File: src/rtl/booth_product_accumulator.sv
// Saturating accumulator that sums a programmed burst of signed products from the
// Booth multiplier and presents the dot-product result over a valid/ready port.
module booth_product_accumulator #(
    parameter int PROD_W = 16,
    parameter int ACC_W  = 24,
    parameter int LEN_W  = 10
) (
    input  logic                     i_clk,
    input  logic                     i_rst_n,
    input  logic                     i_start,
    input  logic [LEN_W-1:0]         i_len,
    input  logic                     i_in_valid,
    output logic                     o_in_ready,
    input  logic signed [PROD_W-1:0] i_in_product,
    output logic                     o_out_valid,
    input  logic                     i_out_ready,
    output logic signed [ACC_W-1:0]  o_out_acc,
    output logic                     o_out_sat,
    output logic                     o_busy
);

    typedef enum logic [1:0] {
        S_IDLE  = 2'd0,
        S_ACCUM = 2'd1,
        S_DONE  = 2'd2
    } state_t;

    localparam logic signed [ACC_W-1:0] ACC_MAX = {1'b0, {(ACC_W-1){1'b1}}};
    localparam logic signed [ACC_W-1:0] ACC_MIN = {1'b1, {(ACC_W-1){1'b0}}};

    state_t                    r_state;
    state_t                    w_state_nxt;
    logic signed [ACC_W-1:0]   r_acc;
    logic                      r_sat;
    logic [LEN_W-1:0]          r_cnt;
    logic                      w_beat;
    logic signed [ACC_W:0]     w_sum;

    // The two top bits of the widened sum disagree exactly when it left the ACC_W range.
    function automatic logic sat_ovf(input logic signed [ACC_W:0] s);
        return s[ACC_W] != s[ACC_W-1];
    endfunction

    function automatic logic signed [ACC_W-1:0] sat_clamp(input logic signed [ACC_W:0] s);
        if (s[ACC_W] != s[ACC_W-1])
            return s[ACC_W] ? ACC_MIN : ACC_MAX;
        return $signed(s[ACC_W-1:0]);
    endfunction

    assign w_beat = i_in_valid && (r_state == S_ACCUM);
    assign w_sum  = {r_acc[ACC_W-1], r_acc}
                  + {{(ACC_W+1-PROD_W){i_in_product[PROD_W-1]}}, i_in_product};

    assign o_in_ready  = (r_state == S_ACCUM);
    assign o_out_valid = (r_state == S_DONE);
    assign o_busy      = (r_state != S_IDLE);
    assign o_out_acc   = r_acc;
    assign o_out_sat   = r_sat;

    always_comb begin
        w_state_nxt = r_state;
        case (r_state)
            S_IDLE: begin
                if (i_start)
                    w_state_nxt = (i_len == '0) ? S_DONE : S_ACCUM;
            end
            S_ACCUM: begin
                if (w_beat && (r_cnt == LEN_W'(1)))
                    w_state_nxt = S_DONE;
            end
            S_DONE: begin
                if (i_out_ready)
                    w_state_nxt = S_IDLE;
            end
            default: w_state_nxt = S_IDLE;
        endcase
    end

    always_ff @(posedge i_clk) begin
        if (!i_rst_n)
            r_state <= S_IDLE;
        else
            r_state <= w_state_nxt;
    end

    always_ff @(posedge i_clk) begin
        if (!i_rst_n) begin
            r_acc <= '0;
            r_sat <= 1'b0;
            r_cnt <= '0;
        end else begin
            case (r_state)
                S_IDLE: begin
                    if (i_start) begin
                        r_acc <= '0;
                        r_sat <= 1'b0;
                        r_cnt <= i_len;
                    end
                end
                S_ACCUM: begin
                    // Accumulation resumes from the clamped value; the flag is sticky.
                    if (w_beat) begin
                        r_acc <= sat_clamp(w_sum);
                        r_sat <= r_sat | sat_ovf(w_sum);
                        r_cnt <= r_cnt - LEN_W'(1);
                    end
                end
                default: begin
                    r_acc <= r_acc;
                end
            endcase
        end
    end

endmodule

File: config.mk
export PLATFORM = ihp-sg13g2
export DESIGN_NAME = booth_product_accumulator
export DESIGN_NICKNAME = d
export VERILOG_FILES = /design/src/rtl/booth_product_accumulator.sv
export SDC_FILE = /design/constraint.sdc
export NUM_CORES = 1
export LEC_CHECK = 0
export ABC_AREA = 1
export ABC_CLOCK_PERIOD_IN_PS = 4500
export BUFFER_PORTS_ARGS = -buffer_cell sg13g2_buf_2
export CAP_MARGIN = 20
export CORE_MARGIN = 22
export CORE_UTILIZATION = 30
export CTS_CLUSTER_SIZE = 6
export DETAILED_ROUTE_END_ITERATION = 8
export MAX_ROUTING_LAYER = Metal4
export PLACE_DENSITY_LB_ADDON = 0.3
export SLEW_MARGIN = 25
export SYNTH_ARGS = -nofsm -noshare
export SYNTH_HDL_FRONTEND = slang
export SYNTH_SLANG_ARGS = --single-unit
File: constraint.sdc
create_clock -name i_clk -period 4.5 [get_ports i_clk]
set_clock_uncertainty 0.1 [all_clocks]
set_input_delay 0 -clock i_clk [delete_from_list [all_inputs] [get_ports i_clk]]
set_output_delay 0 -clock i_clk [all_outputs]
set_load 0.005 [all_outputs]
==> run_summary.xml, run 1 <==
<?xml version="1.0" encoding="UTF-8"?>
<metrics>
  <group name="critical_path">
    <metric name="crit_path_max_incr_delay" unit="ns">0.23</metric>
    <metric name="crit-reg2reg-capture" unit="">o_out_acc[21]</metric>
    <metric name="critical_path.n_buffers_inverters" unit="">1</metric>
    <metric name="critical_path_arrival" unit="ns">2.60</metric>
    <metric name="critical_path_class" unit="">reg2reg</metric>
    <metric name="worstRegToRegCells" unit="">25</metric>
    <metric name="crit_start" unit="">o_out_acc[0]</metric>
    <metric name="crit_path_start_kind" unit="">register</metric>
    <metric name="rrSetupSlack" unit="ns">1.90</metric>
    <metric name="worst_ep_required_time" unit="ns">4.50</metric>
    <metric name="regToRegStartpoint" unit="">o_out_acc[0]</metric>
    <metric name="library_cell_appearing_most_often_on_the_critical_path" unit="">nand2_2</metric>
    <metric name="cpMaxStageDelayCell" unit="">buf_1</metric>
    <metric name="top_family_by_delay_on_critical_path" unit="">simple AND/OR/NAND/NOR gates</metric>
    <metric name="critPathCaptureType" unit="">register</metric>
    <metric name="cp_max_fo" unit="">8</metric>
  </group>
  <group name="cts">
    <metric name="numCtsBuffers" unit="">9</metric>
    <metric name="cts_setup_buffers" unit="">0</metric>
    <metric name="cts.repair.resized" unit="">0</metric>
    <metric name="tritoncts" unit="">done</metric>
    <metric name="tritoncts_num_sinks" unit="">37</metric>
    <metric name="post_cts_hold_buffer_count" unit="">14</metric>
    <metric name="clk-insertion-delay-late" unit="ns">0.23</metric>
    <metric name="cts_root_buf" unit="">buf_4</metric>
    <metric name="htreeDepth" unit="">3</metric>
    <metric name="clock_path_buffers" unit="">2</metric>
    <metric name="cts.clk_slew.worst_paths" unit="ns">0.05</metric>
  </group>
  <group name="drt">
    <metric name="detail_route.wirelength" unit="mm">12.1</metric>
    <metric name="drt-metal2-wl" unit="mm">6.33</metric>
    <metric name="post_route_drc_violation_count" unit="">0</metric>
    <metric name="routed-wl-metal4" unit="microns">227</metric>
    <metric name="vias" unit="">3010</metric>
    <metric name="antenna_violating_nets_post_route" unit="">0</metric>
    <metric name="drtIter0Drc" unit="">93</metric>
    <metric name="drtPass1Iterations" unit="">6</metric>
    <metric name="metal3_length" unit="mm">5.52</metric>
    <metric name="routed_via_density" unit="">5.30</metric>
    <metric name="route.detailed.wl_per_inst" unit="microns">21.3</metric>
  </group>
  <group name="sta">
    <metric name="unrepaired_setup_endpoints_after_global_routing" unit="">false</metric>
    <metric name="fmax" unit="GHz">0.385</metric>
    <metric name="finalCritPeriodShare" unit="">0.577</metric>
    <metric name="slew_at_the_pin_closest_to_its_max_slew_limit" unit="ns">0.297</metric>
    <metric name="post-route-worst-setup-slack" unit="ns">1.90</metric>
    <metric name="maxSlewViolCount" unit="">0</metric>
    <metric name="tns" unit="ns">0</metric>
    <metric name="drv_fanout" unit="">0</metric>
    <metric name="min_period" unit="ns">2.60</metric>
    <metric name="timing.slew.headroom" unit="">0.882</metric>
    <metric name="timing.final.setup_violations" unit="">0</metric>
    <metric name="finalHoldViolCount" unit="">0</metric>
  </group>
  <group name="final_layout">
    <metric name="final-seq-area" unit="sq um">1810</metric>
    <metric name="diodes" unit="">0</metric>
    <metric name="multi_input_comb_area" unit="sq um">3280</metric>
    <metric name="finalNetCount" unit="">598</metric>
    <metric name="area_growth_syn_to_layout" unit="%">19.0</metric>
    <metric name="fillers" unit="">1272</metric>
    <metric name="final_layout_size_suffix_gt1_frac" unit="">0.194</metric>
  </group>
  <group name="min_path">
    <metric name="hold_path_cell_cnt" unit="">6</metric>
    <metric name="type_of_the_tightest_min_delay_check" unit="">in2reg</metric>
    <metric name="min_to" unit="">o_out_acc[0]</metric>
    <metric name="timing.hold.worst.start" unit="">i_in_product[0]</metric>
  </group>
  <group name="grt">
    <metric name="grt_use_total" unit="">0.0697</metric>
    <metric name="grt.overflow.total" unit="">0</metric>
    <metric name="grt_start_max_net_pins" unit="">9</metric>
    <metric name="grt_pass1_wl" unit="mm">19.3</metric>
    <metric name="antenna_found_initial" unit="">0</metric>
    <metric name="vias_in_the_first_global_route" unit="">3199</metric>
  </group>
  <group name="synth">
    <metric name="syn-mean-instance-area" unit="sq um">12.7</metric>
    <metric name="synth-seq-cells" unit="">37</metric>
    <metric name="synth_cell_types" unit="">29</metric>
    <metric name="ys.warnings.count" unit="">1</metric>
    <metric name="post-synth-top-area-fraction" unit="">0.323</metric>
    <metric name="synth.yosys.seq_area_share" unit="">0.323</metric>
    <metric name="netlist.top_cell.by_area" unit="">dfrbpq_1</metric>
    <metric name="syn-instance-count" unit="">443</metric>
    <metric name="synth.area.top_cells" unit="">dfrbpq_1 (32%), nand2_1 (12%), a21oi_1 (5.8%)</metric>
    <metric name="synthesis.area" unit="sq um">5620</metric>
  </group>
  <group name="die">
    <metric name="placement_rows" unit="">36</metric>
    <metric name="well_tap_count" unit="">0</metric>
    <metric name="dieHeight" unit="microns">181</metric>
    <metric name="die_area" unit="sq um">32700</metric>
    <metric name="floorplan.die.width" unit="microns">181</metric>
    <metric name="design.portCount" unit="">59</metric>
    <metric name="initial_core_util" unit="">0.303</metric>
    <metric name="core" unit="sq um">18600</metric>
  </group>
  <group name="placed_design">
    <metric name="detailedPlace.worstSlack" unit="ns">1.91</metric>
    <metric name="dp_hpwl" unit="mm">9.70</metric>
    <metric name="globalplace.congestion" unit="">0.652</metric>
    <metric name="buffer_ports.inserted" unit="">58</metric>
  </group>
  <group name="run_status">
    <metric name="outcome" unit="">finished, final reports clean</metric>
  </group>
  <group name="power">
    <metric name="power_leakage" unit="nW">763</metric>
    <metric name="power_density" unit="nW/um^2">145</metric>
    <metric name="worst_ir_drop_vdd" unit="mV">1.60</metric>
  </group>
  <group name="job">
    <metric name="timing.max_cap.violations" unit="">0</metric>
  </group>
</metrics>
## worst max-delay path by stage
stage | slack, ns | to | depth (start not counted)
2_1_floorplan | 2.34 | o_out_acc[18] | 25
3_3_place_gp | 1.93 | o_out_acc[20] | 25
4_1_cts | 1.89 | o_out_acc[8] | 24
3_5_place_dp | 1.91 | o_out_acc[8] | 24
6_report | 1.90 | o_out_acc[21] | 25
5_1_grt | 1.60 | o_out_acc[22] | 25
## cells in the mapped netlist, drive strengths merged
| cell type | n |
|---|---|
| a21o | 22 |
| a22oi | 1 |
| nand4 | 3 |
| tiehi | 1 |
| a221oi | 1 |
| inv | 47 |
| nor2b | 7 |
| o21ai | 28 |
| nor2 | 30 |
| xor2 | 14 |
| nor4 | 4 |
| xnor2 | 15 |
| buf | 18 |
| nand2b | 5 |
| a21oi | 55 |
| dfrbpq | 37 |
| and3 | 1 |
| nor3 | 5 |
| nand2 | 114 |
| nand3b | 1 |
| nand3 | 24 |
| and2 | 3 |
| or2 | 7 |
## worst min-delay path, delay by kind of cell
| kind | cells | cell delay, ns |
|---|---|---|
| simple gates | 4 | 0.21 |
| buf+inv | 1 | 0.07 |
| compound gates | 1 | 0.05 |
## cells in the final DEF, fill, tap and decap left out, drive strengths merged, types with 3 or more instances in the layout
| cell | n |
|---|---|
| dfrbpq | 37 |
| nor2 | 30 |
| nand2 | 114 |
| nor3 | 5 |
| inv | 50 |
| dlygate4sd3 | 14 |
| buf | 90 |
| nor4 | 4 |
| o21ai | 28 |
| nor2b | 7 |
| a21oi | 55 |
| nand3 | 24 |
| tiehi | 37 |
| xnor2 | 15 |
| and2 | 3 |
| nand2b | 5 |
| or2 | 7 |
| a21o | 22 |
| xor2 | 14 |
| nand4 | 3 |
## state kept, by name (all words and copies together) (netlist names)
name,count
o_out_acc,24
r_cnt,10
r_state,2
o_out_sat,1
## power by group
part	internal [mW]	total, mW	switching, mW
clock	0.0755	0.164	0.0882
sequential	0.498	0.524	0.0257
combinational	0.117	0.279	0.162
total	0.690	0.967	0.276
## layout make-up
type | instances | area share
clock buffer | 9 | 0.0195
clock inverter | 3 | 0.00244
inverter | 47 | 0.0383
multi-input combinational | 340 | 0.490
sequential | 37 | 0.271
tie | 37 | 0.0402
timing repair buffer | 95 | 0.138
## routing by layer
metal,vias up,part of all wire,GRT usage
Metal5,-,0,-
Metal4,0,0.019,0.00123
Metal3,37,0.46,0.0836
Metal2,1297,0.52,0.120
Metal1,1676,-,-
## stage by stage
step	power [mW]	hold slack, ns	std cells	utilization	instance area (sq um)
after floorplan	0.722	0.0342	479	-	5880
after global placement	0.796	0.112	542	0.340	6310
after detailed placement	0.799	0.110	542	0.340	6310
after CTS	0.976	0.00764	568	0.360	6680
after global routing	1.03	0.0239	568	0.360	6680
final	0.967	0.0216	568	0.360	6680
## kinds of logic (layout without fill, tap and decap cells)
| logic type | after synthesis | after routing | share of synthesized area |
|---|---|---|---|
| flops | 37 | 37 | 0.323 |
| xor+xnor | 29 | 29 | 0.0749 |
| other cells | 1 | 37 | 0.00129 |
| simple gates | 204 | 204 | 0.302 |
| compound gates | 107 | 107 | 0.207 |
| buf+inv | 65 | 154 | 0.0924 |
No activity file was read; power rests on OpenSTA's default activity.
==> run 2: changes to the inputs <==
--- a/config.mk
+++ b/config.mk
@@ -6,7 +6,7 @@
 export NUM_CORES = 1
 export LEC_CHECK = 0
 export ABC_AREA = 1
-export ABC_CLOCK_PERIOD_IN_PS = 4500
+export ABC_CLOCK_PERIOD_IN_PS = 2500
 export BUFFER_PORTS_ARGS = -buffer_cell sg13g2_buf_2
 export CAP_MARGIN = 20
 export CORE_MARGIN = 22
==> constraint.sdc (replaced) <==
create_clock -name i_clk -period 2.5 [get_ports i_clk]
set_clock_uncertainty 0.1 [all_clocks]
set_input_delay 0 -clock i_clk [delete_from_list [all_inputs] [get_ports i_clk]]
set_output_delay 0 -clock i_clk [all_outputs]
set_load 0.005 [all_outputs]
==> run_summary.xml, run 2 (synthesis results as in run 1) <==
<?xml version="1.0" encoding="UTF-8"?>
<metrics>
  <group name="critical_path">
    <metric name="rrSetupSlack" unit="ns">0.09</metric>
    <metric name="critical_path_class" unit="">reg2reg</metric>
    <metric name="crit_path_start_kind" unit="">register</metric>
    <metric name="crit_path_max_incr_delay" unit="ns">0.19</metric>
    <metric name="worstRegToRegCells" unit="">25</metric>
    <metric name="cp_max_fo" unit="">7</metric>
    <metric name="crit-reg2reg-capture" unit="">o_out_acc[19]</metric>
    <metric name="critPathCaptureType" unit="">register</metric>
    <metric name="cpMaxStageDelayCell" unit="">dfrbpq_2</metric>
    <metric name="library_cell_appearing_most_often_on_the_critical_path" unit="">nand2_2</metric>
    <metric name="worst_ep_required_time" unit="ns">2.51</metric>
    <metric name="regToRegStartpoint" unit="">o_out_acc[0]</metric>
    <metric name="critical_path_arrival" unit="ns">2.42</metric>
  </group>
  <group name="die">
    <metric name="floorplan.die.width" unit="microns">181</metric>
    <metric name="core" unit="sq um">18600</metric>
    <metric name="well_tap_count" unit="">0</metric>
    <metric name="die_area" unit="sq um">32700</metric>
    <metric name="placement_rows" unit="">36</metric>
    <metric name="initial_core_util" unit="">0.303</metric>
    <metric name="design.portCount" unit="">59</metric>
    <metric name="dieHeight" unit="microns">181</metric>
  </group>
  <group name="sta">
    <metric name="maxSlewViolCount" unit="">0</metric>
    <metric name="fmax" unit="GHz">0.415</metric>
    <metric name="slew_at_the_pin_closest_to_its_max_slew_limit" unit="ns">0.272</metric>
    <metric name="drv_fanout" unit="">0</metric>
    <metric name="post-route-worst-setup-slack" unit="ns">0.0891</metric>
    <metric name="timing.final.setup_violations" unit="">0</metric>
    <metric name="min_period" unit="ns">2.41</metric>
    <metric name="hold_slack" unit="ns">0.00740</metric>
    <metric name="timing.slew.headroom" unit="">0.891</metric>
    <metric name="unrepaired_setup_endpoints_after_global_routing" unit="">true</metric>
    <metric name="finalHoldViolCount" unit="">0</metric>
    <metric name="finalCritPeriodShare" unit="">0.964</metric>
  </group>
  <group name="cts">
    <metric name="htreeDepth" unit="">3</metric>
    <metric name="tritoncts" unit="">done</metric>
    <metric name="numCtsBuffers" unit="">9</metric>
    <metric name="cts_root_buf" unit="">buf_4</metric>
    <metric name="clock_path_buffers" unit="">2</metric>
    <metric name="tritoncts_num_sinks" unit="">37</metric>
    <metric name="cts.clk_slew.worst_paths" unit="ns">0.05</metric>
    <metric name="clk-insertion-delay-late" unit="ns">0.23</metric>
  </group>
  <group name="run_status">
    <metric name="outcome" unit="">finished, final reports clean</metric>
  </group>
  <group name="grt">
    <metric name="grt_start_max_net_pins" unit="">9</metric>
    <metric name="antenna_found_initial" unit="">0</metric>
    <metric name="grt.overflow.total" unit="">0</metric>
    <metric name="vias_in_the_first_global_route" unit="">3179</metric>
    <metric name="grt_pass1_wl" unit="mm">19.4</metric>
    <metric name="grt_use_total" unit="">0.0712</metric>
  </group>
  <group name="placed_design">
    <metric name="globalplace.congestion" unit="">0.644</metric>
    <metric name="dp_hpwl" unit="mm">9.79</metric>
    <metric name="detailedPlace.worstSlack" unit="ns">0.0612</metric>
    <metric name="buffer_ports.inserted" unit="">58</metric>
  </group>
  <group name="power">
    <metric name="worst_ir_drop_vdd" unit="mV">5.06</metric>
    <metric name="power_density" unit="nW/um^2">252</metric>
    <metric name="internal_power" unit="mW">1.26</metric>
    <metric name="power_switching" unit="mW">0.501</metric>
    <metric name="power.sequential.fraction" unit="">0.535</metric>
    <metric name="pwr-share-clk" unit="">0.162</metric>
    <metric name="power_switching_share" unit="">0.284</metric>
    <metric name="power" unit="mW">1.76</metric>
    <metric name="power_leakage" unit="nW">749</metric>
    <metric name="comb_power_share" unit="">0.304</metric>
  </group>
  <group name="final_layout">
    <metric name="area_growth_syn_to_layout" unit="%">24.4</metric>
    <metric name="diodes" unit="">0</metric>
    <metric name="final-seq-area" unit="sq um">1820</metric>
    <metric name="final_layout_size_suffix_gt1_frac" unit="">0.238</metric>
    <metric name="largest_register_ffs" unit="">24</metric>
    <metric name="final_common_cell" unit="">nand2_1</metric>
    <metric name="mostFrequentLayoutCells" unit="">nand2_1 (78), buf_2 (62), inv_1 (50)</metric>
    <metric name="finalNetCount" unit="">618</metric>
    <metric name="multi_input_comb_area" unit="sq um">3350</metric>
    <metric name="fillers" unit="">1245</metric>
  </group>
  <group name="drt">
    <metric name="drtIter0Drc" unit="">78</metric>
    <metric name="routed_via_density" unit="">5.26</metric>
    <metric name="route.detailed.wl_per_inst" unit="microns">20.9</metric>
    <metric name="routed-wl-metal4" unit="microns">91</metric>
    <metric name="metal3_length" unit="mm">5.72</metric>
    <metric name="vias" unit="">3090</metric>
    <metric name="detail_route.wirelength" unit="mm">12.3</metric>
    <metric name="antenna_violating_nets_post_route" unit="">0</metric>
    <metric name="post_route_drc_violation_count" unit="">0</metric>
    <metric name="drt-metal2-wl" unit="mm">6.48</metric>
    <metric name="drtPass1Iterations" unit="">4</metric>
  </group>
  <group name="min_path">
    <metric name="min_to" unit="">o_out_acc[0]</metric>
    <metric name="hold_path_cell_cnt" unit="">6</metric>
    <metric name="timing.hold.worst.start" unit="">i_in_product[0]</metric>
    <metric name="type_of_the_tightest_min_delay_check" unit="">in2reg</metric>
  </group>
  <group name="job">
    <metric name="timing.max_cap.violations" unit="">0</metric>
  </group>
</metrics>
[run 2: through the flow]
stage	std cells	utilization	instance area [sq um]	TNS [ns]
final	588	0.377	6990	0
after global routing	588	0.377	6990	-1.95
after CTS	572	0.363	6740	0
after detailed placement	545	0.342	6350	0
after global placement	545	0.342	6350	0
after floorplan	479	-	5880	0
[run 2: final cells by class]
| type | count | share of cell area |
|---|---|---|
| multi-input cells | 340 | 0.480 |
| repair buffers | 115 | 0.164 |
| clock buffers | 9 | 0.0187 |
| inverters | 47 | 0.0366 |
| flip-flops and latches | 37 | 0.260 |
| tie cells | 37 | 0.0384 |
| clock inverters | 3 | 0.00234 |
[run 2: worst max-delay path by stage]
stage | from | to | slack [ns] | cells after the start
floorplan | o_out_acc[0] | o_out_acc[18] | 0.34 | 25
global placement | o_out_acc[1] | o_out_acc[4] | 0.13 | 25
detailed placement | o_out_acc[1] | o_out_acc[0] | 0.06 | 25
CTS | o_out_acc[1] | o_out_acc[4] | 0.03 | 25
global route | o_out_acc[1] | o_out_acc[19] | -0.12 | 25
finish | o_out_acc[0] | o_out_acc[19] | 0.09 | 25
[run 2: critical path, delay by kind of cell (launching register included)]
family	cells	cell delay, ns
buf+inv	2	0.20
simple gates	20	1.43
compound gates	3	0.35
flops	1	0.19
[run 2: routing by layer]
| layer | GRT usage | part of all wire |
|---|---|---|
| Metal5 | - | 0 |
| Metal4 | 0 | 0.0074 |
| Metal3 | 0.0864 | 0.47 |
| Metal2 | 0.123 | 0.53 |
[run 2: power groups by stage]
stage | Combinational [mW] | Sequential, mW | Clock (mW)
final | 0.535 | 0.942 | 0.285
after CTS | 0.510 | 0.942 | 0.301
after detailed placement | 0.490 | 0.952 | 0
after floorplan | 0.358 | 0.942 | 0
after global placement | 0.487 | 0.950 | 0
after global routing | 0.602 | 0.949 | 0.326
[run 2: timing repair]
item / in CTS / in global routing
gates resized for setup: 0 / 29
hold buffers: 15 / 0
hold endpoints to repair: 18 / 0
setup buffers: 0 / 16
endpoints found under the setup margin: 0 / 25
==> run 3: changes to the inputs <==
--- a/config.mk
+++ b/config.mk
@@ -13,8 +13,8 @@
 export CORE_UTILIZATION = 30
 export CTS_CLUSTER_SIZE = 6
 export DETAILED_ROUTE_END_ITERATION = 8
+export HOLD_SLACK_MARGIN = 0.03
 export MAX_ROUTING_LAYER = Metal4
-export PLACE_DENSITY_LB_ADDON = 0.3
 export SLEW_MARGIN = 25
 export SYNTH_ARGS = -nofsm -noshare
 export SYNTH_HDL_FRONTEND = slang
==> run_summary.xml, run 3 (synthesis results as in run 1) <==
<?xml version="1.0" encoding="UTF-8"?>
<metrics>
  <group name="final_layout">
    <metric name="mostFrequentLayoutCells" unit="">nand2_1 (84), buf_2 (61), buf_1 (57)</metric>
    <metric name="final_layout_size_suffix_gt1_frac" unit="">0.210</metric>
    <metric name="final_cell_area" unit="sq um">7220</metric>
    <metric name="final_util" unit="">0.389</metric>
    <metric name="largest_register_ffs" unit="">24</metric>
    <metric name="diodes" unit="">0</metric>
    <metric name="final_common_cell" unit="">nand2_1</metric>
    <metric name="layout.cells.non_filler" unit="">618</metric>
    <metric name="area_growth_syn_to_layout" unit="%">28.6</metric>
    <metric name="finalNetCount" unit="">648</metric>
  </group>
  <group name="grt">
    <metric name="grt_start_max_net_pins" unit="">9</metric>
    <metric name="grt_use_metal4" unit="">0.000274</metric>
    <metric name="grt_pass1_wl" unit="mm">19.4</metric>
    <metric name="antenna_found_initial" unit="">0</metric>
    <metric name="grt_use_total" unit="">0.0700</metric>
    <metric name="vias_in_the_first_global_route" unit="">3144</metric>
    <metric name="global_route.peak_usage_layer" unit="">Metal2</metric>
    <metric name="globalRoutemetal2Util" unit="">0.126</metric>
    <metric name="metal3_usage" unit="">0.0807</metric>
    <metric name="grt.overflow.total" unit="">0</metric>
  </group>
  <group name="power">
    <metric name="worst_ir_drop_vdd" unit="mV">4.61</metric>
    <metric name="power_density" unit="nW/um^2">249</metric>
    <metric name="power" unit="mW">1.80</metric>
    <metric name="power_leakage" unit="nW">738</metric>
  </group>
  <group name="cts">
    <metric name="clock_path_buffers" unit="">2</metric>
    <metric name="tritoncts" unit="">done</metric>
    <metric name="numCtsBuffers" unit="">9</metric>
    <metric name="clk-insertion-delay-late" unit="ns">0.23</metric>
    <metric name="cts_root_buf" unit="">buf_4</metric>
    <metric name="htreeDepth" unit="">3</metric>
    <metric name="tritoncts_num_sinks" unit="">37</metric>
    <metric name="cts.clk_slew.worst_paths" unit="ns">0.04</metric>
  </group>
  <group name="placed_design">
    <metric name="placedInstanceArea" unit="sq um">6310</metric>
    <metric name="placed_cells" unit="">542</metric>
    <metric name="globalplace.congestion" unit="">0.650</metric>
    <metric name="detailedPlace.worstSlack" unit="ns">0.0440</metric>
    <metric name="dp_hpwl" unit="mm">9.74</metric>
    <metric name="buffer_ports.inserted" unit="">58</metric>
  </group>
  <group name="sta">
    <metric name="min_period" unit="ns">2.64</metric>
    <metric name="drv_fanout" unit="">0</metric>
    <metric name="maxSlewViolCount" unit="">0</metric>
    <metric name="fmax" unit="GHz">0.378</metric>
    <metric name="slew_at_the_pin_closest_to_its_max_slew_limit" unit="ns">0.269</metric>
    <metric name="finalHoldViolCount" unit="">0</metric>
    <metric name="finalCritPeriodShare" unit="">1.06</metric>
    <metric name="timing.slew.headroom" unit="">0.893</metric>
    <metric name="post-route-worst-setup-slack" unit="ns">-0.143</metric>
    <metric name="hold_slack" unit="ns">0.112</metric>
    <metric name="unrepaired_setup_endpoints_after_global_routing" unit="">true</metric>
    <metric name="timing.final.setup_violations" unit="">1</metric>
    <metric name="tns" unit="ns">-0.143</metric>
  </group>
  <group name="drt">
    <metric name="antenna_violating_nets_post_route" unit="">0</metric>
    <metric name="route.detailed.wl_per_inst" unit="microns">20.9</metric>
    <metric name="post_route_drc_violation_count" unit="">0</metric>
    <metric name="vias" unit="">3311</metric>
    <metric name="drtIter0Drc" unit="">170</metric>
    <metric name="detail_route.wirelength" unit="mm">12.9</metric>
    <metric name="drtPass1Iterations" unit="">4</metric>
    <metric name="routed_via_density" unit="">5.36</metric>
  </group>
  <group name="critical_path">
    <metric name="worst_ep_required_time" unit="ns">2.49</metric>
    <metric name="critPathCaptureType" unit="">register</metric>
    <metric name="top_family_by_delay_on_critical_path" unit="">buffers and inverters</metric>
    <metric name="critical_path.n_buffers_inverters" unit="">23</metric>
    <metric name="library_cell_appearing_most_often_on_the_critical_path" unit="">buf_1</metric>
    <metric name="critical_path_class" unit="">reg2reg</metric>
    <metric name="cpMaxStageDelayCell" unit="">dfrbpq_2</metric>
    <metric name="crit_path_max_incr_delay" unit="ns">0.20</metric>
    <metric name="cp_max_fo" unit="">4</metric>
    <metric name="crit_path_start_kind" unit="">register</metric>
    <metric name="critical_path_arrival" unit="ns">2.64</metric>
  </group>
  <group name="min_path">
    <metric name="type_of_the_tightest_min_delay_check" unit="">in2reg</metric>
  </group>
  <group name="run_status">
    <metric name="violations" unit="">negative setup slack</metric>
    <metric name="outcome" unit="">finished, violations left</metric>
  </group>
  <group name="die">
    <metric name="dieHeight" unit="microns">181</metric>
    <metric name="design.portCount" unit="">59</metric>
    <metric name="well_tap_count" unit="">0</metric>
    <metric name="initial_core_util" unit="">0.303</metric>
    <metric name="floorplan.die.width" unit="microns">181</metric>
    <metric name="placement_rows" unit="">36</metric>
    <metric name="core" unit="sq um">18600</metric>
    <metric name="die_area" unit="sq um">32700</metric>
  </group>
  <group name="job">
    <metric name="timing.max_cap.violations" unit="">0</metric>
  </group>
</metrics>
run 3: cell type report:
| cell class | count | area [sq um] |
|---|---|---|
| clock inverters | 3 | 16.3 |
| tie cells | 37 | 269 |
| flip-flops and latches | 37 | 1820 |
| inverters | 47 | 256 |
| multi-input cells | 340 | 3320 |
| fillers | 1222 | 11300 |
| clock buffers | 9 | 131 |
| repair buffers | 145 | 1410 |
run 3: tightest hold or removal path, delay by kind of cell:
family | cells | cell delay (ns)
xor+xnor | 2 | 0.15
compound gates | 2 | 0.15
buf+inv | 1 | 0.07
simple gates | 1 | 0.04
run 3: timing repair:
action                                  CTS  global route
resized for setup                         0            23
hold buffers                             24             0
hold endpoints to repair                 19             0
endpoints found under the setup margin    0            27
setup buffers                             0            53
run 3: path summary, 6_finish.rpt:
path | slack (ns) | startpoint | depth (start not counted) | to
worst min register to register | 0.21 | o_out_sat | 2 | o_out_sat
worst max-delay path | -0.14 | o_out_acc[1] | 29 | o_out_acc[2]
worst max register to register | -0.14 | o_out_acc[1] | 29 | o_out_acc[2]
worst min-delay path | 0.11 | i_in_product[6] | 6 | o_out_acc[6]
run 3: report_power, final:
group	internal [mW]	switching (mW)
combinational	0.257	0.312
sequential	0.897	0.0448
clock	0.136	0.152
total	1.29	0.508
run 3: per-layer routing:
| layer | wire, microns | part of all wire |
|---|---|---|
| Metal3 | 5470 | 0.42 |
| Metal4 | 395 | 0.031 |
| Metal5 | 0 | 0 |
| Metal2 | 7040 | 0.55 |
